`src/rtl/spi_pkg.sv`:
```
// Shared definitions for the SPI slave: the controller state type and
// link-level constants used by the slave and its synchroniser.
package spi_pkg;

    // Controller state: IDLE while deselected, ACTIVE while a frame is open.
    typedef enum logic {
        IDLE   = 1'b0,
        ACTIVE = 1'b1
    } spi_state_e;

    // Default word length in bits, MSB first on the wire.
    localparam int SPI_DATA_W = 32;

    // Slowest allowed ratio f(ACLK)/f(SCLK); below this the oversampling
    // pipeline cannot resolve every SCLK edge.
    localparam int SPI_MIN_CLK_RATIO = 4;

endpackage

```
`src/rtl/spi_sync_edge.sv`:
```
// N-flop synchroniser with one history flop for edge detection.
// Ports:
//   clk, rst_n : system clock, asynchronous active-low reset
//   d          : asynchronous input
//   q          : synchronised level
//   rise, fall : single-cycle pulses on synchronised 0->1 / 1->0 transitions
// All flops reset to 0 so that an input already low when reset releases
// produces no fall pulse.
module spi_sync_edge #(
    parameter int STAGES = 2
) (
    input  logic clk,
    input  logic rst_n,
    input  logic d,
    output logic q,
    output logic rise,
    output logic fall
);

    logic [STAGES-1:0] sync_r;
    logic              hist_r;

    // Synchroniser chain plus history flop.
    always_ff @(posedge clk or negedge rst_n) begin
        if (!rst_n) begin
            sync_r <= '0;
            hist_r <= 1'b0;
        end else begin
            sync_r <= {sync_r[STAGES-2:0], d};
            hist_r <= sync_r[STAGES-1];
        end
    end

    assign q    = sync_r[STAGES-1];
    assign rise = sync_r[STAGES-1] & ~hist_r;
    assign fall = ~sync_r[STAGES-1] & hist_r;

endmodule

```
`src/rtl/spi_slave.sv`:
```
// SPI mode-0 slave running entirely in the ACLK domain.
// Ports:
//   ACLK, ARESETN         : system clock, asynchronous active-low reset
//   SCLK, SS_N, MOSI      : SPI inputs (asynchronous, oversampled)
//   MISO, MISO_OE         : SPI data out and its output enable
//   tx_data/valid/ready   : words to transmit; tx_ready pulses on consume
//   rx_data/valid/ready   : received words; rx_valid held until accepted
//   overrun               : pulse, completed word dropped (rx still held)
//   underrun              : pulse, tx load found no valid word
//   frame_err             : pulse, SS_N released with a partial word
module spi_slave
    import spi_pkg::*;
#(
    parameter int DATA_W      = SPI_DATA_W,
    parameter int SYNC_STAGES = 2
) (
    input  logic              ACLK,
    input  logic              ARESETN,
    input  logic              SCLK,
    input  logic              SS_N,
    input  logic              MOSI,
    output logic              MISO,
    output logic              MISO_OE,
    input  logic [DATA_W-1:0] tx_data,
    input  logic              tx_valid,
    output logic              tx_ready,
    output logic [DATA_W-1:0] rx_data,
    output logic              rx_valid,
    input  logic              rx_ready,
    output logic              overrun,
    output logic              underrun,
    output logic              frame_err
);

    localparam int              CNT_W    = $clog2(DATA_W);
    localparam logic [CNT_W-1:0] CNT_LAST = CNT_W'(DATA_W - 1);

    logic sclk_q_s, sclk_rise_s, sclk_fall_s;
    logic ss_q_s, ss_rise_s, ss_fall_s;
    logic mosi_s;
    logic tx_load_s;

    logic [SYNC_STAGES-1:0] mosi_sync_r;
    spi_state_e             state_r;
    logic [CNT_W-1:0]       bit_cnt_r;
    logic [DATA_W-1:0]      rx_shift_r;
    logic [DATA_W-1:0]      tx_shift_r;
    logic [DATA_W-1:0]      rx_data_r;
    logic                   rx_valid_r;
    logic                   word_done_r;
    logic                   tx_ready_r;
    logic                   underrun_r;
    logic                   overrun_r;
    logic                   frame_err_r;
    logic                   miso_oe_r;

    spi_sync_edge #(.STAGES(SYNC_STAGES)) u_sclk_sync (
        .clk   (ACLK),
        .rst_n (ARESETN),
        .d     (SCLK),
        .q     (sclk_q_s),
        .rise  (sclk_rise_s),
        .fall  (sclk_fall_s)
    );

    spi_sync_edge #(.STAGES(SYNC_STAGES)) u_ss_sync (
        .clk   (ACLK),
        .rst_n (ARESETN),
        .d     (SS_N),
        .q     (ss_q_s),
        .rise  (ss_rise_s),
        .fall  (ss_fall_s)
    );

    // MOSI synchroniser; same depth as SCLK so data lines up with the rise pulse.
    always_ff @(posedge ACLK or negedge ARESETN) begin
        if (!ARESETN) begin
            mosi_sync_r <= '0;
        end else begin
            mosi_sync_r <= {mosi_sync_r[SYNC_STAGES-2:0], MOSI};
        end
    end

    assign mosi_s = mosi_sync_r[SYNC_STAGES-1];

    // A tx load happens at frame start and on each falling edge at a word boundary.
    always_comb begin
        tx_load_s = 1'b0;
        if (state_r == IDLE) begin
            tx_load_s = ss_fall_s;
        end else begin
            tx_load_s = !ss_rise_s && !sclk_rise_s && sclk_fall_s && (bit_cnt_r == '0);
        end
    end

    // Frame controller, shift registers and rx/tx handshakes.
    always_ff @(posedge ACLK or negedge ARESETN) begin
        if (!ARESETN) begin
            state_r     <= IDLE;
            bit_cnt_r   <= '0;
            rx_shift_r  <= '0;
            tx_shift_r  <= '0;
            rx_data_r   <= '0;
            rx_valid_r  <= 1'b0;
            word_done_r <= 1'b0;
            tx_ready_r  <= 1'b0;
            underrun_r  <= 1'b0;
            overrun_r   <= 1'b0;
            frame_err_r <= 1'b0;
            miso_oe_r   <= 1'b0;
        end else begin
            tx_ready_r  <= 1'b0;
            underrun_r  <= 1'b0;
            overrun_r   <= 1'b0;
            frame_err_r <= 1'b0;
            word_done_r <= 1'b0;

            // A completed word lands one cycle after its last bit was shifted in.
            if (word_done_r) begin
                if (!rx_valid_r || rx_ready) begin
                    rx_data_r  <= rx_shift_r;
                    rx_valid_r <= 1'b1;
                end else begin
                    overrun_r <= 1'b1;
                end
            end else if (rx_valid_r && rx_ready) begin
                rx_valid_r <= 1'b0;
            end else begin
                rx_valid_r <= rx_valid_r;
            end

            case (state_r)
                IDLE: begin
                    if (ss_fall_s) begin
                        state_r   <= ACTIVE;
                        bit_cnt_r <= '0;
                        miso_oe_r <= 1'b1;
                    end
                end
                ACTIVE: begin
                    if (ss_rise_s) begin
                        // Releasing select mid-word drops the partial word.
                        state_r    <= IDLE;
                        miso_oe_r  <= 1'b0;
                        bit_cnt_r  <= '0;
                        rx_shift_r <= '0;
                        if (bit_cnt_r != '0) begin
                            frame_err_r <= 1'b1;
                        end
                    end else if (sclk_rise_s) begin
                        rx_shift_r <= {rx_shift_r[DATA_W-2:0], mosi_s};
                        if (bit_cnt_r == CNT_LAST) begin
                            bit_cnt_r   <= '0;
                            word_done_r <= 1'b1;
                        end else begin
                            bit_cnt_r <= bit_cnt_r + CNT_W'(1);
                        end
                    end else if (sclk_fall_s && (bit_cnt_r != '0)) begin
                        tx_shift_r <= {tx_shift_r[DATA_W-2:0], 1'b0};
                    end
                end
                default: begin
                    state_r <= IDLE;
                end
            endcase

            if (tx_load_s) begin
                if (tx_valid) begin
                    tx_shift_r <= tx_data;
                    tx_ready_r <= 1'b1;
                end else begin
                    tx_shift_r <= '0;
                    underrun_r <= 1'b1;
                end
            end
        end
    end

    assign MISO      = tx_shift_r[DATA_W-1];
    assign MISO_OE   = miso_oe_r;
    assign tx_ready  = tx_ready_r;
    assign rx_data   = rx_data_r;
    assign rx_valid  = rx_valid_r;
    assign overrun   = overrun_r;
    assign underrun  = underrun_r;
    assign frame_err = frame_err_r;

endmodule

```
`config.mk`:
```
export PLATFORM = asap7
export DESIGN_NAME = spi_slave
export DESIGN_NICKNAME = d
export VERILOG_FILES = /design/src/rtl/spi_pkg.sv /design/src/rtl/spi_sync_edge.sv /design/src/rtl/spi_slave.sv
export SDC_FILE = /design/constraint.sdc
export NUM_CORES = 1
export LEC_CHECK = 0
export BUFFER_PORTS_ARGS = -buffer_cell BUFx2_ASAP7_75t_R
export CAP_MARGIN = 20
export CORE_ASPECT_RATIO = 0.6
export CORE_MARGIN = 1.2
export CORE_UTILIZATION = 38
export CORNER = BC
export DETAILED_ROUTE_END_ITERATION = 8
export GPL_TIMING_DRIVEN = 0
export PLACE_DENSITY = 0.59
export SLEW_MARGIN = 20
export SYNTH_ARGS = -nofsm -noshare
export SYNTH_HDL_FRONTEND = slang
export SYNTH_SLANG_ARGS = --single-unit
```
`constraint.sdc`:
```
# times in ps, capacitances in fF
create_clock -name ACLK -period 230 [get_ports ACLK]
set_input_delay 23 -clock ACLK [delete_from_list [all_inputs] [get_ports ACLK]]
set_output_delay 23 -clock ACLK [all_outputs]
set_load 2 [all_outputs]
```
`asap7_excerpts/config.mk`:
```
# Excerpt of asap7/config.mk
# A value set with ?= is a default, which the design's own settings replace.
export DONT_USE_CELLS          = *x1p*_ASAP7* *xp*_ASAP7*
export DONT_USE_CELLS          += SDF* ICG*
export PLACE_DENSITY ?= 0.60
export MIN_ROUTING_LAYER       ?= M2
export MIN_CLK_ROUTING_LAYER   ?= M4
export MAX_ROUTING_LAYER       ?= M7
```
`asap7_excerpts/tech.lef`:
```
# Excerpt of asap7/lef/asap7_tech_1x_201209.lef
LAYER M2
  TYPE ROUTING ;
  DIRECTION HORIZONTAL ;
  WIDTH 0.018 ;
  PITCH 0.045 0.036 ;
END M2
LAYER M3
  TYPE ROUTING ;
  DIRECTION VERTICAL ;
  PITCH 0.036 ;
  WIDTH 0.018 ;
END M3
LAYER M4
  TYPE ROUTING ;
  DIRECTION HORIZONTAL ;
  PITCH 0.048 ;
  WIDTH 0.024 ;
END M4
LAYER M5
  TYPE ROUTING ;
  DIRECTION VERTICAL ;
  PITCH 0.048 ;
  WIDTH 0.024 ;
END M5
LAYER M6
  TYPE ROUTING ;
  DIRECTION HORIZONTAL ;
  PITCH 0.064 ;
  WIDTH 0.032 ;
END M6
LAYER M7
  TYPE ROUTING ;
  DIRECTION VERTICAL ;
  PITCH 0.064 ;
  WIDTH 0.032 ;
  TYPE ROUTING ;
  DIRECTION VERTICAL ;
END M7
# Excerpt of asap7/lef/asap7sc7p5t_28_R_1x_220121a.lef
SITE asap7sc7p5t
  CLASS CORE ;
  SIZE 0.054 BY 0.270 ;
END asap7sc7p5t
```
`asap7_excerpts/setRC.tcl`:
```
# Excerpt of asap7/setRC.tcl
# Resistance in kohm and capacitance in fF, per um of wire. Final timing uses extracted values instead.
set_layer_rc -layer M2 -resistance 4.62311E-02 -capacitance 1.84542E-01
set_layer_rc -layer M3 -resistance 3.63251E-02 -capacitance 1.53955E-01
set_layer_rc -layer M4 -resistance 2.03083E-02 -capacitance 1.89434E-01
set_layer_rc -layer M5 -resistance 1.93005E-02 -capacitance 1.71593E-01
set_layer_rc -layer M6 -resistance 1.18619E-02 -capacitance 1.76146E-01
set_layer_rc -layer M7 -resistance 1.25311E-02 -capacitance 1.47030E-01
set_wire_rc -signal -resistance 3.23151E-02 -capacitance 1.73323E-01
set_wire_rc -clock -resistance 5.13971E-02 -capacitance 1.44549E-01
```
`asap7_excerpts/cells.lib`:
```
/* Excerpt of the cell library that the flow read, with its values unchanged. Cells: for some kinds
   of gate, the type with the most instances after synthesis of the first run. Some cells of the
   worst setup path after synthesis of the first run are included. Some of that path's arcs have
   their delay table, with only the index points near the path's slews and loads. Where several
   tables fit an arc's edges, the slowest sets its delay; tables that set no delay on this path are
   left out. The other tables are samples, cut to their first index points. All files have the units
   and conditions of the first. Other cells, attributes and tables are omitted. */
/* asap7/lib/NLDM/asap7sc7p5t_AO_RVT_FF_nldm_211120.lib.gz */
library (asap7sc7p5t_AO_RVT_FF_nldm_211120) {
  delay_model : table_lookup;
  capacitive_load_unit (1,ff);
  leakage_power_unit : "1pW";
  time_unit : "1ps";
  voltage_unit : "1V";
  nom_temperature : 0;
  nom_voltage : 0.77;
  operating_conditions (PVT_0P77V_0C) {
    process : 1;
    temperature : 0;
    voltage : 0.77;
  }
  lu_table_template (delay_template_7x7_x1) {
    variable_1 : input_net_transition;
    variable_2 : total_output_net_capacitance;
  }
  cell (AO21x1_ASAP7_75t_R) {
    area : 0.08748;
    leakage_power () {
      value : 82.0151;
    }
    pin (Y) {
      direction : output;
      function : "(A1 * A2) + (B)";
      timing () {
        related_pin : "B";
        timing_sense : positive_unate;
        timing_type : combinational;
        when : "(!A1 * A2)";
        cell_rise (delay_template_7x7_x1) {
          index_1 ("5, 10, 20");
          index_2 ("0.72, 1.44");
          values ( \
            "10.343, 12.4777", \
            "11.8318, 13.9384", \
            "13.9533, 16.1035" \
          );
        }
      }
    }
    pin (A1) {
      direction : input;
      capacitance : 0.620008;
    }
    pin (A2) {
      direction : input;
      capacitance : 0.634173;
    }
    pin (B) {
      direction : input;
      capacitance : 0.634463;
    }
  }
  cell (AO221x2_ASAP7_75t_R) {
    area : 0.16038;
    pin (Y) {
      direction : output;
      function : "(A1 * A2) + (B1 * B2) + (C)";
      timing () {
        related_pin : "B1";
        timing_sense : positive_unate;
        timing_type : combinational;
        when : "(A1 * !A2 * B2 * !C)";
        cell_rise (delay_template_7x7_x1) {
          index_1 ("5, 10");
          index_2 ("1.44, 2.88, 5.76");
          values ( \
            "20.8933, 23.8446, 28.7079", \
            "22.2951, 25.3573, 30.0155" \
          );
        }
      }
    }
    pin (A1) {
      direction : input;
      capacitance : 0.523944;
    }
    pin (A2) {
      direction : input;
      capacitance : 0.489429;
    }
    pin (B1) {
      direction : input;
      capacitance : 0.570629;
    }
    pin (B2) {
      direction : input;
      capacitance : 0.537131;
    }
    pin (C) {
      direction : input;
      capacitance : 0.533998;
    }
  }
}
/* asap7/lib/NLDM/asap7sc7p5t_INVBUF_RVT_FF_nldm_220122.lib.gz */
library (asap7sc7p5t_INVBUF_RVT_FF_nldm_211120) {
  lu_table_template (delay_template_7x7_x1) {
    variable_1 : input_net_transition;
    variable_2 : total_output_net_capacitance;
  }
  cell (BUFx6f_ASAP7_75t_R) {
    area : 0.1458;
    pin (Y) {
      direction : output;
      function : "A";
      timing () {
        related_pin : "A";
        timing_sense : positive_unate;
        timing_type : combinational;
        cell_rise (delay_template_7x7_x1) {
          index_1 ("10, 20, 40");
          index_2 ("2.88, 5.76, 11.52, 23.04");
          values ( \
            "12.7552, 14.4453, 17.3573, 22.7503", \
            "15.2904, 17.0001, 19.9247, 25.3504", \
            "18.7636, 20.5212, 23.5191, 28.9429" \
          );
        }
      }
    }
    pin (A) {
      direction : input;
      capacitance : 1.33316;
    }
  }
  cell (INVx1_ASAP7_75t_R) {
    area : 0.04374;
    leakage_power () {
      value : 32.6162;
    }
    pin (Y) {
      direction : output;
      function : "!A";
    }
    pin (A) {
      direction : input;
      capacitance : 0.683716;
    }
  }
}
/* asap7/lib/NLDM/asap7sc7p5t_OA_RVT_FF_nldm_211120.lib.gz */
library (asap7sc7p5t_OA_RVT_FF_nldm_211120) {
  cell (OA21x2_ASAP7_75t_R) {
    area : 0.10206;
    leakage_power () {
      value : 118.393;
    }
    pin (Y) {
      direction : output;
      function : "(A1 * B) + (A2 * B)";
    }
    pin (A1) {
      direction : input;
      capacitance : 0.618357;
    }
    pin (A2) {
      direction : input;
      capacitance : 0.64849;
    }
    pin (B) {
      direction : input;
      capacitance : 0.636321;
    }
  }
}
/* asap7/lib/NLDM/asap7sc7p5t_SIMPLE_RVT_FF_nldm_211120.lib.gz */
library (asap7sc7p5t_SIMPLE_RVT_FF_nldm_250407) {
  lu_table_template (delay_template_7x7) {
    variable_1 : input_net_transition;
    variable_2 : total_output_net_capacitance;
  }
  power_lut_template (power_template_7x7) {
    variable_1 : input_transition_time;
    variable_2 : total_output_net_capacitance;
  }
  cell (AND3x1_ASAP7_75t_R) {
    area : 0.08748;
    cell_leakage_power : 64.4823;
    leakage_power () {
      value : 64.4823;
    }
    pin (Y) {
      direction : output;
      function : "(A * B * C)";
      timing () {
        related_pin : "C";
        timing_sense : positive_unate;
        timing_type : combinational;
        cell_rise (delay_template_7x7) {
          index_1 ("10, 20");
          index_2 ("0.72, 1.44");
          values ( \
            "17.804, 20.4043", \
            "19.0026, 21.6116" \
          );
        }
      }
      internal_power () {
        related_pin : "C";
        rise_power (power_template_7x7) {
          index_1 ("5, 10");
          index_2 ("0.72, 1.44, 2.88");
          values ( \
            "0.362125, 0.371959, 0.383826", \
            "0.351447, 0.361175, 0.373079" \
          );
        }
      }
    }
    pin (A) {
      direction : input;
      capacitance : 0.653322;
    }
    pin (B) {
      direction : input;
      capacitance : 0.612447;
    }
    pin (C) {
      direction : input;
      capacitance : 0.645417;
    }
  }
  cell (AND5x2_ASAP7_75t_R) {
    area : 0.2916;
    pin (Y) {
      direction : output;
      function : "(A * B * C * D * E)";
      timing () {
        related_pin : "A";
        timing_sense : positive_unate;
        timing_type : combinational;
        cell_rise (delay_template_7x7) {
          index_1 ("40, 80");
          index_2 ("5.76, 11.52, 23.04");
          values ( \
            "36.6275, 45.8264, 62.0563", \
            "41.5817, 50.7573, 67.3416" \
          );
        }
      }
    }
    pin (A) {
      direction : input;
      capacitance : 1.08663;
    }
    pin (B) {
      direction : input;
      capacitance : 1.0386;
    }
    pin (C) {
      direction : input;
      capacitance : 1.07039;
    }
    pin (D) {
      direction : input;
      capacitance : 1.03709;
    }
    pin (E) {
      direction : input;
      capacitance : 1.02537;
    }
  }
}
/* asap7/lib/NLDM/asap7sc7p5t_SEQ_RVT_FF_nldm_220123.lib */
library (asap7sc7p5t_SEQ_RVT_FF_nldm_220123) {
  lu_table_template (delay_template_7x7) {
    variable_1 : input_net_transition;
    variable_2 : total_output_net_capacitance;
  }
  power_lut_template (passive_power_template_7x1) {
    variable_1 : input_transition_time;
  }
  cell (DFFASRHQNx1_ASAP7_75t_R) {
    area : 0.37908;
    leakage_power () {
      value : 190.671;
    }
    pin (QN) {
      direction : output;
      function : "IQN";
      timing () {
        related_pin : "CLK";
        timing_sense : non_unate;
        timing_type : rising_edge;
        cell_rise (delay_template_7x7) {
          index_1 ("5, 10, 20");
          index_2 ("5.76, 11.52, 23.04");
          values ( \
            "55.9834, 72.4464, 103.23", \
            "57.5094, 74.0094, 104.727", \
            "60.2201, 76.7139, 107.432" \
          );
        }
      }
    }
    pin (CLK) {
      direction : input;
      capacitance : 0.503152;
      internal_power () {
        when : "(!D * !RESETN * !SETN * !QN)";
        rise_power (passive_power_template_7x1) {
          index_1 ("5, 10, 20");
          values ( \
            "0.3345, 0.32966, 0.324972" \
          );
        }
      }
    }
    pin (D) {
      direction : input;
      capacitance : 0.623429;
    }
    pin (RESETN) {
      direction : input;
      capacitance : 0.802909;
    }
    pin (SETN) {
      direction : input;
      capacitance : 1.16446;
    }
    ff (IQN,IQNN) {
      clear : "!SETN";
      clocked_on : "CLK";
      next_state : "!D";
      preset : "!RESETN";
    }
  }
}
```
Word-level counts from Yosys, hierarchy flattened
Index checks and enable logic that the tools add are counted.

Register bits after elaboration: 117. Logic and storage cells: 91.

Add/subtract/negate cells: 1. Eq/ne operators: 7. Multiplexer cells: 36. Bitwise operators: 9. Reduce and logical (&&, ||, !) cells: 21.

Operator list (number): 32-bit two-way mux (8); 1-bit two-way mux (21); 5-bit two-way mux (4); 5-bit case mux with 2 select lines (1); 2-bit AND reduction (5); 2-bit nonzero test (4); 2-bit by 1-bit != test with 1-bit output, second input constant (3); 5-bit by 1-bit adder with 5-bit output, second input constant (1); 5-bit == test, second input constant (1); 1-bit logical AND (5); 5-bit logical NOT (1); 1-bit NOT (5); 5-bit nonzero test (1); 1-bit bitwise AND (4); 2-bit != test, second input constant (2); 1-bit case mux with 2 select lines (2); 4-bit AND reduction (1); 1-bit logical NOT (3); 3-bit != test, second input constant (1); 1-bit logical OR (1).

Logic depth before layout (Yosys ltp)
Gate-level depths: netlist of the first run.

Depth in word-level cells: 9. Mapped depth: 6. Mapped depth without buffers: 4.

Hierarchy
Synthesis of the first run repeated with hierarchy kept, for this count alone.

Cell total of the unflattened synthesis: 408. Area, all modules: 73.848 um2.

By module, submodules not included: spi_slave (instances 1, cells each 392, area each 70.757 um2, sequential area each 42.078 um2); spi_sync_edge (instances 2, cells each 8, area each 1.545 um2, sequential area each 1.137 um2).

Worst setup path before layout of the first run
Ideal clock, no wire load.

Kind: register -> register. Start: register bit_cnt_r[0]. End: register tx_shift_r[15]. Setup time: 14.8 ps. Data arrival time: 159.2 ps. Required time: 215.2 ps. Slack: 56.0 ps. Cell stages (with the launch flop): 6. Path buffers: 1. Cell sequence: DFFASRHQNx1 AND5x2 BUFx6f AND3x1 AO21x1 AO221x2.

Word-level cells in the longest chain between the ends: 5.

Ends and longest elaborated chain: start, declared (line spi_slave.sv:45) `logic [CNT_W-1:0] bit_cnt_r;`; start signal, assigned (line spi_slave.sv:156) `bit_cnt_r <= bit_cnt_r + CNT_W'(1);`; 5-bit logical NOT (line spi_slave.sv:92) `tx_load_s = !ss_rise_s && !sclk_rise_s && sclk_fall_s && (bit_cnt_r == '0);`; 1-bit logical AND (line spi_slave.sv:92); 1-bit two-way mux (line spi_slave.sv:89) `if (state_r == IDLE) begin`; 2-bit by 1-bit != test with 1-bit output (no line) / 2-bit nonzero test (equally long branches); 4-bit AND reduction (no line); end signal, assigned (line spi_slave.sv:159) `tx_shift_r <= {tx_shift_r[DATA_W-2:0], 1'b0};`; end signal, assigned (line spi_slave.sv:169) `tx_shift_r <= tx_data;`; end, declared (line spi_slave.sv:47) `logic [DATA_W-1:0] tx_shift_r;`.

Several ways; a longest one is shown, not always the timed one. A chain may end at the register's enable or synchronous reset.

Worst setup path in the final report of the first run
Start: register bit_cnt_r[0]. End: register tx_shift_r[5].

Same word-level chain as after synthesis.

Use of the excerpt's cells after synthesis of the first run
Cells by type: DFFASRHQNx1 (number 117, area of all instances 44.352 um2); INVx1 (number 81, area of all instances 3.543 um2); AND3x1 (number 64, area of all instances 5.599 um2); OA21x2 (number 36, area of all instances 3.674 um2); AO21x1 (number 36, area of all instances 3.149 um2); AO221x2 (number 30, area of all instances 4.811 um2); BUFx6f (number 9, area of all instances 1.312 um2); AND5x2 (number 1, area of all instances 0.292 um2); other types (26) (number 131, area of all instances 13.924 um2); all cells (number 505, area of all instances 80.657 um2).

Slew, load and delay along the worst setup path after synthesis of the first run
Ideal clock, no wire load.

Kind: register -> register. Clock arrival at the launching flip-flop: 0.0 ps.

Arc by arc: DFFASRHQNx1 (timing arc CLK -> QN, edges rise -> rise, input slew 0.0 ps, load capacitance 5.94 fF, arc delay 55.0 ps); AND5x2 (timing arc A -> Y, edges rise -> rise, input slew 44.8 ps, load capacitance 5.94 fF, arc delay 37.5 ps); BUFx6f (timing arc A -> Y, edges rise -> rise, input slew 25.8 ps, load capacitance 6.45 fF, arc delay 18.4 ps); AND3x1 (timing arc C -> Y, edges rise -> rise, input slew 10.3 ps, load capacitance 0.63 fF, arc delay 17.5 ps); AO21x1 (timing arc B -> Y, edges rise -> rise, input slew 8.9 ps, load capacitance 0.57 fF, arc delay 11.1 ps); AO221x2 (timing arc B1 -> Y, edges rise -> rise, input slew 6.9 ps, load capacitance 0.62 fF, arc delay 19.7 ps).

Data arrival time: 159.2 ps. Required time: 215.2 ps. Slack: 56.0 ps.

==> metrics, run 1 <==
run status finished clean; Clock Root Buffer BUFx4; critical path required time 277 ps; post-layout power 1.92 mW; Fin Setup TNS 0 ps; Initial Util 0.389; die height 13.7 um; top-area cell type share of the netlist area 0.550; global routing usage on M4 0.0209; Seq/Total Area, Yosys 0.550; number of inserted diodes 0; CP max FO 10; IO Count 78; number of placement rows 41; wire length of the first global-routing pass 2700 um; total leakage power 51.6 nW; most heavily used metal layer in global routing M2; achievable frequency 5270 MHz; count of unique library cells instantiated by Yosys 34; count of vias placed by the detailed router 5949; endpoints failing setup 0; fraction of M2 tracks used by global routing 0.184; First-pass DRT Iterations 4; cell with the most instances after synthesis DFFASRHQNx1; max-slew violation count 0; number of warnings issued by yosys 1; routing usage on M3 0.119; relative slew slack 0.575; Post-CTS Resized 0; library cell contributing the largest single delay on the critical path DFFASRHQNx1; most common flop cell mapped by yosys DFFASRHQNx1; Avg Cell Area, Syn 0.160 sq um; share of cells above drive strength 1 0.394; Filler Cell Count 1082; data arrival time of the worst path 237 ps; clock buffers created by TritonCTS 17; largest buffer count on any clock path 2; total core area 207 sq um; worst hold path type in2reg; ratio of routed vias to standard cells 6.68; insertion delay of the later-clocked pin in the worst-skew pair 61 ps; count of clock tree sinks 117; final hold violation count 0; count of input and output buffers 76; largest area contributor in the synthesized netlist DFFASRHQNx1; half-perimeter wire length after placement 1180 um; final period demand of the worst path 190 ps; Area Growth Syn to Fin 30.8%; Clock Skew 3.15 ps; CTS clk-pin slew, worst paths 10 ps; critical path cell sequence AND5x2, BUFx6f, AND3x1, AO21x1, AO221x2; wire length per cell after detailed routing 1.88 um; GRT Overall Usage 0.0709; category of the worst setup path launch point flip-flop; RSZ-0062 raised after global routing no; residual overflow from global routing 0; cell types with the largest area share after synthesis DFFASRHQNx1 55%, AND3x1 6.9%, AO221x2 6.0%, OAI22x1 5.8%, OA21x2 4.6%; ratio of total power to cell area 18200 nW/um^2; die outline width 21.2 um; number of register bits inferred by synthesis 117; category of the worst setup path capture point flip-flop; Worst VDD drop 8.37 mV; total wirelength of the detailed-routed design 1670 um; routability congestion estimate from global placement 0.541; number of standard cells after synthesis 505; clock tree from TritonCTS done; maximum number of pins on one net before global-route repair 46; total of max-cap violations 0; Post-CTS Repair Setup Buffers 0; starting DRC count in detailed routing 228; worst-margin pin slew 136 ps; number of global-route vias before repair 5430; Net count, final 837; remaining antenna violation count 0; critical path class reg2reg; Final Cycle Share 0.826; FFs w/ async S/R, synth 1.00; worst setup margin 40.1 ps; die footprint 290 sq um; post-synthesis instance area 80.7 sq um; list of most frequent post-synthesis cells 117 x DFFASRHQNx1, 81 x INVx1, 64 x AND3x1, 36 x AO21x1, 36 x OA21x2; worst setup slack before clock tree synthesis 44.1 ps; number of H-tree branching levels 4; post-detailed-route DRC marker count 0; delay contributed by the slowest stage of the critical path 60 ps
[repair_timing]
item                       4_1_cts  5_1_grt
setup endpoints to repair        0        0
hold buffers                    72        8
hold endpoints to repair        74        8
[metrics by stage]
| stage | cell area, sq um | cells | utilization | hold WS, ps |
|---|---|---|---|---|
| 2_1_floorplan | 85.7 | 621 | - | 6.10 |
| 3_3_place_gp | 93.7 | 779 | 0.452 | 24.2 |
| 3_5_place_dp | 94.3 | 781 | 0.455 | 24.1 |
| 4_1_cts | 105 | 883 | 0.506 | 0.0325 |
| 5_1_grt | 106 | 891 | 0.509 | 0.121 |
| 6_report | 106 | 891 | 0.509 | 3.05 |
[placed cells by master (no fill, tap or decap), types with 5 or more instances in the layout]
| cell | instances |
|---|---|
| NAND2x1 | 32 |
| BUFx3 | 6 |
| OAI22x1 | 32 |
| BUFx6f | 9 |
| BUFx10 | 16 |
| INVx2 | 5 |
| AND3x1 | 64 |
| AND2x2 | 9 |
| INVx1 | 81 |
| BUFx8 | 7 |
| AO21x1 | 36 |
| DFFASRHQNx1 | 117 |
| OA21x2 | 36 |
| BUFx2 | 181 |
| AO221x2 | 30 |
| TIEHIx1 | 117 |
[critical path: cells and delay by family, from the launching register on]
kind            cells  cell delay (ps)
flops               1               60
simple gates        2               59
compound gates      2               33
buf+inv             1               20
[flip-flops by register name, indices dropped and copies added (netlist names), 2 cells and up]
name	cells
rx_shift_r	32
bit_cnt_r	5
u_ss_sync.sync_r	2
rx_data	32
tx_shift_r	32
mosi_sync_r	2
u_sclk_sync.sync_r	2
[path summary, 6_finish.rpt]
check,to,cells past startpoint,slack (ps),from
max,tx_shift_r[5],5,40,bit_cnt_r[0]
min,tx_shift_r[28],4,3,tx_data[28]
max reg2reg,tx_shift_r[5],5,40,bit_cnt_r[0]
min reg2reg,u_sclk_sync.sync_r[1],1,32,u_sclk_sync.sync_r[0]
max in group asynchronous,tx_shift_r[24],5,156,ARESETN
min in group asynchronous,tx_shift_r[15],5,12,ARESETN
[layout make-up]
cell class / count / area, sq um / share of cell area
multi-input cells: 263 / 28.9 / 0.274
well taps: 82 / 2.39 / 0.0227
clock buffers: 29 / 5.28 / 0.0500
inverters: 87 / 3.91 / 0.0370
tie cells: 117 / 5.12 / 0.0485
plain buffers: 37 / 3.43 / 0.0325
repair buffers: 158 / 12.0 / 0.114
clock inverters: 1 / 0.0729 / 0.000691
flip-flops and latches: 117 / 44.4 / 0.420
[kinds of logic after synthesis]
group | Yosys count | share of synthesized area
adders and majority gates | 1 | 0.00163
and+or+nand+nor | 115 | 0.129
DFF | 117 | 0.550
AOI/OAI and AO/OA | 147 | 0.228
buffers and inverters | 124 | 0.0909
other | 1 | 0.000542
[report_power, final]
part           internal, mW  switching [mW]
Combinational         0.197           0.207
Clock                 0.622           0.307
Sequential            0.563          0.0268
Total                  1.38           0.541
[per-layer routing]
layer,wire length (um),up-vias
M4,136,80
M2,736,3322
M7,0,-
M1,-,2198
M5,72,0
M6,0,0
M3,725,349
(Power assumes the default switching activity.)
==> inputs of run 2 (changes only) <==
--- a/config.mk
+++ b/config.mk
@@ -13,7 +13,7 @@
 export CORNER = BC
 export DETAILED_ROUTE_END_ITERATION = 8
 export GPL_TIMING_DRIVEN = 0
-export PLACE_DENSITY = 0.59
+export PLACE_DENSITY = 0.61
 export SLEW_MARGIN = 20
 export SYNTH_ARGS = -nofsm -noshare
 export SYNTH_HDL_FRONTEND = slang
==> constraint.sdc (replaced) <==
# times in ps, capacitances in fF
create_clock -name ACLK -period 160 [get_ports ACLK]
set_input_delay 16 -clock ACLK [delete_from_list [all_inputs] [get_ports ACLK]]
set_output_delay 16 -clock ACLK [all_outputs]
set_load 2 [all_outputs]
==> run 2 against run 1 <==
The run now ends with negative setup slack unresolved. Global-route usage up 0.21 points. Total power increased by 44%. Register-to-register slack got worse by 67 ps. Largest power group unchanged. Highest routed layer unchanged.
==> metrics, run 2 (synthesized netlist as in run 1, its figures left out) <==
area of all placed cells without fillers 109 sq um; category of the worst setup path capture point flip-flop; commonest non-fill, non-tap cell in the layout BUFx2; IO Count 78; GRT Overall Usage 0.0730; RSZ-0062 raised after global routing yes; starting DRC count in detailed routing 214; largest buffer count on any clock path 2; total leakage power 56.5 nW; Initial Util 0.389; total of max-cap violations 0; launch point of the worst reg-to-reg path bit_cnt_r[3]; destination of the worst register-to-register timing path tx_shift_r[6]; count of clock tree sinks 117; number of global-route vias before repair 5608; CP max FO 10; endpoints failing setup 71; most heavily used metal layer in global routing M2; final period demand of the worst path 187 ps; share of cells above drive strength 1 0.421; die outline width 21.2 um; residual overflow from global routing 0; First-pass DRT Iterations 4; Clock Skew 4.69 ps; fraction of M2 tracks used by global routing 0.187; Area Growth Syn to Fin 35.5%; achievable frequency 5360 MHz; CTS clk-pin slew, worst paths 12 ps; count of input and output buffers 76; relative slew slack 0.684; worst setup path startpoint bit_cnt_r[3]; total core area 207 sq um; Final Cycle Share 1.17; count of vias placed by the detailed router 6091; worst-margin pin slew 101 ps; final hold violation count 0; routability congestion estimate from global placement 0.549; r2r setup slk -27 ps; wire length per cell after detailed routing 1.89 um; most frequent cells in the layout 179 x BUFx2, 117 x DFFASRHQNx1, 117 x TIEHIx1, 80 x INVx1, 63 x AND3x1; half-perimeter wire length after placement 1160 um; Net count, final 867; Clock Root Buffer BUFx4; ratio of routed vias to standard cells 6.60; total wirelength of the detailed-routed design 1750 um; remaining antenna violation count 0; clock tree from TritonCTS done; final hold slack 1.89 ps; number of placement rows 41; wire length of the first global-routing pass 2780 um; post-layout power 2.76 mW; worst hold path type in2async; category of the worst setup path launch point flip-flop; die footprint 290 sq um; clock buffers created by TritonCTS 17; violated checks negative setup slack; die height 13.7 um; R2R cell count 5; insertion delay of the later-clocked pin in the worst-skew pair 63 ps; critical path required time 206 ps; global routing usage on M4 0.0234; number of inserted diodes 0; run status finished, violations left; routing usage on M3 0.125; max-slew violation count 0; worst setup margin -26.6 ps; post-detailed-route DRC marker count 0; end-of-flow core utilization 0.527; number of H-tree branching levels 4; Worst VDD drop 9.66 mV; ratio of total power to cell area 25300 nW/um^2; data arrival time of the worst path 232 ps; maximum number of pins on one net before global-route repair 46; Cell Area, Placed 94.6 sq um; Critical path destination tx_shift_r[6]; critical path class reg2reg
-- run 2: where the power goes --
part | switching (mW) | internal, mW | total (mW)
combinational | 0.312 | 0.318 | 0.630
clock | 0.502 | 0.785 | 1.29
sequential | 0.0345 | 0.808 | 0.843
total | 0.849 | 1.91 | 2.76
-- run 2: how the worst min path moves through the flow --
| stage | start | cells after the start | slack [ps] | end |
|---|---|---|---|---|
| global route | ARESETN | 5 | 1 | tx_shift_r[12] |
| global placement | SS_N | 1 | 17 | u_ss_sync.sync_r[0] |
| floorplan | ARESETN | 0 | -0.9 | MISO_OE |
| CTS | tx_valid | 4 | 2 | tx_shift_r[31] |
| finish | ARESETN | 5 | 2 | tx_shift_r[12] |
| detailed placement | SS_N | 1 | 17 | u_ss_sync.sync_r[0] |
-- run 2: timing repair --
item / 4_1_cts / 5_1_grt
setup endpoints to repair: 103 / 82
resized for setup: 25 / 3
gates cloned: 3 / 0
hold buffers: 88 / 0
hold endpoints to repair: 66 / 0
setup buffers: 11 / 10
pin swaps: 8 / 2
-- run 2: stage by stage --
stage               setup TNS (ps)  setup slack (ps)  cells
global route                 -1344             -30.4    923
global placement             -1526             -22.9    779
detailed placement           -1399             -23.6    781
finish                       -1083             -26.6    923
CTS                          -1125             -22.6    914
floorplan                     -469             -13.2    621
-- run 2: cell type report --
class / instances / area [sq um]
clock buffer: 22 / 4.32
inverter: 87 / 3.92
tie: 117 / 5.12
tap: 82 / 2.39
timing repair buffer: 190 / 15.1
multi-input combinational: 263 / 29.1
sequential: 117 / 44.4
fill: 1056 / 98.2
buffer: 35 / 4.14
clock inverter: 10 / 0.831
-- run 2: per-layer routing --
metal | wire [um] | vias to the layer above
M4 | 142 | 77
M5 | 74 | 0
M7 | 0 | -
M2 | 754 | 3382
M1 | - | 2260
M6 | 0 | 0
M3 | 773 | 372
-- run 2: critical path: stages, from the launching register on --
cell and delay (ps):
DFFASRHQNx1 53, AND5x2 43, BUFx6f 20, AND3x1 19, AO21x1 11, AO221x2 21
==> inputs of run 3 (changes only) <==
--- a/config.mk
+++ b/config.mk
@@ -9,11 +9,11 @@
 export CAP_MARGIN = 20
 export CORE_ASPECT_RATIO = 0.6
 export CORE_MARGIN = 1.2
-export CORE_UTILIZATION = 38
+export CORE_UTILIZATION = 49
 export CORNER = BC
 export DETAILED_ROUTE_END_ITERATION = 8
 export GPL_TIMING_DRIVEN = 0
-export PLACE_DENSITY = 0.61
+export PLACE_DENSITY = 0.74
 export SLEW_MARGIN = 20
 export SYNTH_ARGS = -nofsm -noshare
 export SYNTH_HDL_FRONTEND = slang
==> run 3 against run 2 <==
The run still ends with negative setup slack unresolved. Combinational power up 3.5%. Sequential power about the same. Total power up 1.7%. Wire length down 0.86%.
==> metrics, run 3 (synthesized netlist as in run 1, its figures left out) <==
run status finished, violations left; violated checks negative setup slack; die outline width 19.0 um; number of inserted diodes 0; number of placement rows 36; data arrival time of the worst path 227 ps; Worst VDD drop 14.6 mV; worst-margin pin slew 130 ps; Detail Route M4 WL 180 um; CTS clk-pin slew, worst paths 11 ps; half-perimeter wire length after placement 1110 um; min-delay src SCLK; achievable frequency 5510 MHz; CP max FO 10; area of all placed cells without fillers 110 sq um; category of the worst setup path capture point flip-flop; Fin Setup TNS -1002 ps; worst hold path type in2reg; maximum number of pins on one net before global-route repair 42; wire length per cell after detailed routing 1.87 um; depth of the worst hold-timing path 5; routability congestion estimate from global placement 0.560; endpoints failing setup 71; worst setup margin -21.5 ps; share of cells above drive strength 1 0.428; end-of-flow core utilization 0.690; Final Cycle Share 1.13; residual overflow from global routing 0; DRT M2 WL 665 um; r2r setup slk -21 ps; total leakage power 58.0 nW; Cell Area, Placed 94.3 sq um; commonest non-fill, non-tap cell in the layout BUFx2; die height 12.3 um; RSZ-0062 raised after global routing yes; count of input and output buffers 76; most frequent cells in the layout 178 x BUFx2, 117 x DFFASRHQNx1, 117 x TIEHIx1, 80 x INVx1, 63 x AND3x1; final period demand of the worst path 181 ps; max-slew violation count 0; post-detailed-route DRC marker count 0; ratio of routed vias to standard cells 6.76; Endpoint, Worst Hold u_sclk_sync.sync_r[0]; destination of the worst register-to-register timing path tx_shift_r[18]; Net count, final 878; total of max-cap violations 0; ratio of total power to cell area 25400 nW/um^2; remaining antenna violation count 0; amount of wire on M3 after detailed routing 817 um; count of vias placed by the detailed router 6248; die footprint 234 sq um; final hold violation count 0; Clock Skew 3.76 ps; launch point of the worst reg-to-reg path bit_cnt_r[0]; Initial Util 0.504; wire length of the first global-routing pass 2730 um; GRT Overall Usage 0.0883; count of clock tree sinks 117; First-pass DRT Iterations 4; Area Growth Syn to Fin 36.9%; largest buffer count on any clock path 2; critical path required time 206 ps; clock tree from TritonCTS done; relative slew slack 0.594; number of H-tree branching levels 4; insertion delay of the later-clocked pin in the worst-skew pair 61 ps; clock buffers created by TritonCTS 17; worst setup path startpoint bit_cnt_r[0]; total core area 160 sq um; Clock Root Buffer BUFx4; IO Count 78; critical path class reg2reg; number of global-route vias before repair 5719; category of the worst setup path launch point flip-flop; R2R cell count 5; total wirelength of the detailed-routed design 1730 um; starting DRC count in detailed routing 226
-- run 3: cell types whose count changed in the layout (fill, tap and decap cells not counted), sizes merged --
cell	previous run	this run
BUF	247	259
INV	97	96
-- run 3: power by group --
| group | leakage [nW] | internal [mW] | switching (mW) | total (mW) |
|---|---|---|---|---|
| registers | 12.1 | 0.808 | 0.0350 | 0.843 |
| clock network | 4.83 | 0.811 | 0.499 | 1.31 |
| logic | 41.0 | 0.333 | 0.318 | 0.652 |
-- run 3: worst max-delay path by stage --
| stage | slack [ps] | end |
|---|---|---|
| 2_1_floorplan | -13 | tx_shift_r[15] |
| 3_3_place_gp | -23 | tx_shift_r[5] |
| 3_5_place_dp | -24 | tx_shift_r[17] |
| 4_1_cts | -18 | tx_shift_r[29] |
| 5_1_grt | -23 | tx_shift_r[14] |
| 6_report | -21 | tx_shift_r[18] |
-- run 3: cell type report --
cell class | instances | area, sq um
buffer | 35 | 4.18
clock buffer | 23 | 4.49
clock inverter | 9 | 0.787
fill | 771 | 49.7
inverter | 87 | 3.92
multi-input combinational | 263 | 29.1
sequential | 117 | 44.4
tap | 72 | 2.10
tie | 117 | 5.12
timing repair buffer | 201 | 16.3
-- run 3: critical path: stages (launching register included) --
cell and delay (ps):
DFFASRHQNx1 50, AND5x2 42, BUFx6f 20, AND3x1 19, AO21x1 12, AO221x2 20
-- run 3: stage by stage --
stage | total power [mW] | instances | worst slack (ps) | hold slack, ps
finish | 2.81 | 924 | -21.5 | 1.88
detailed placement | 1.39 | 771 | -24.4 | 17.2
CTS | 2.78 | 911 | -18.1 | 0.191
global route | 2.88 | 924 | -23.3 | 0.187
floorplan | 1.29 | 621 | -13.2 | -0.903
global placement | 1.38 | 769 | -22.6 | 17.1
-- run 3: what timing repair did --
| action | in CTS | in global routing |
|---|---|---|
| setup buffers | 18 | 11 |
| cloned | 4 | 3 |
| hold buffers | 87 | 0 |
| setup endpoints to repair | 103 | 98 |
| resized for setup | 26 | 9 |
| pin swaps | 8 | 7 |
| endpoints found under the hold margin | 78 | 0 |
-- run 3: per-layer routing --
layer,global-route usage,vias to the layer above
M7,0,-
M1,-,2282
M4,0.0257,84
M6,0,2
M5,0.0271,2
M3,0.172,477
M2,0.210,3401
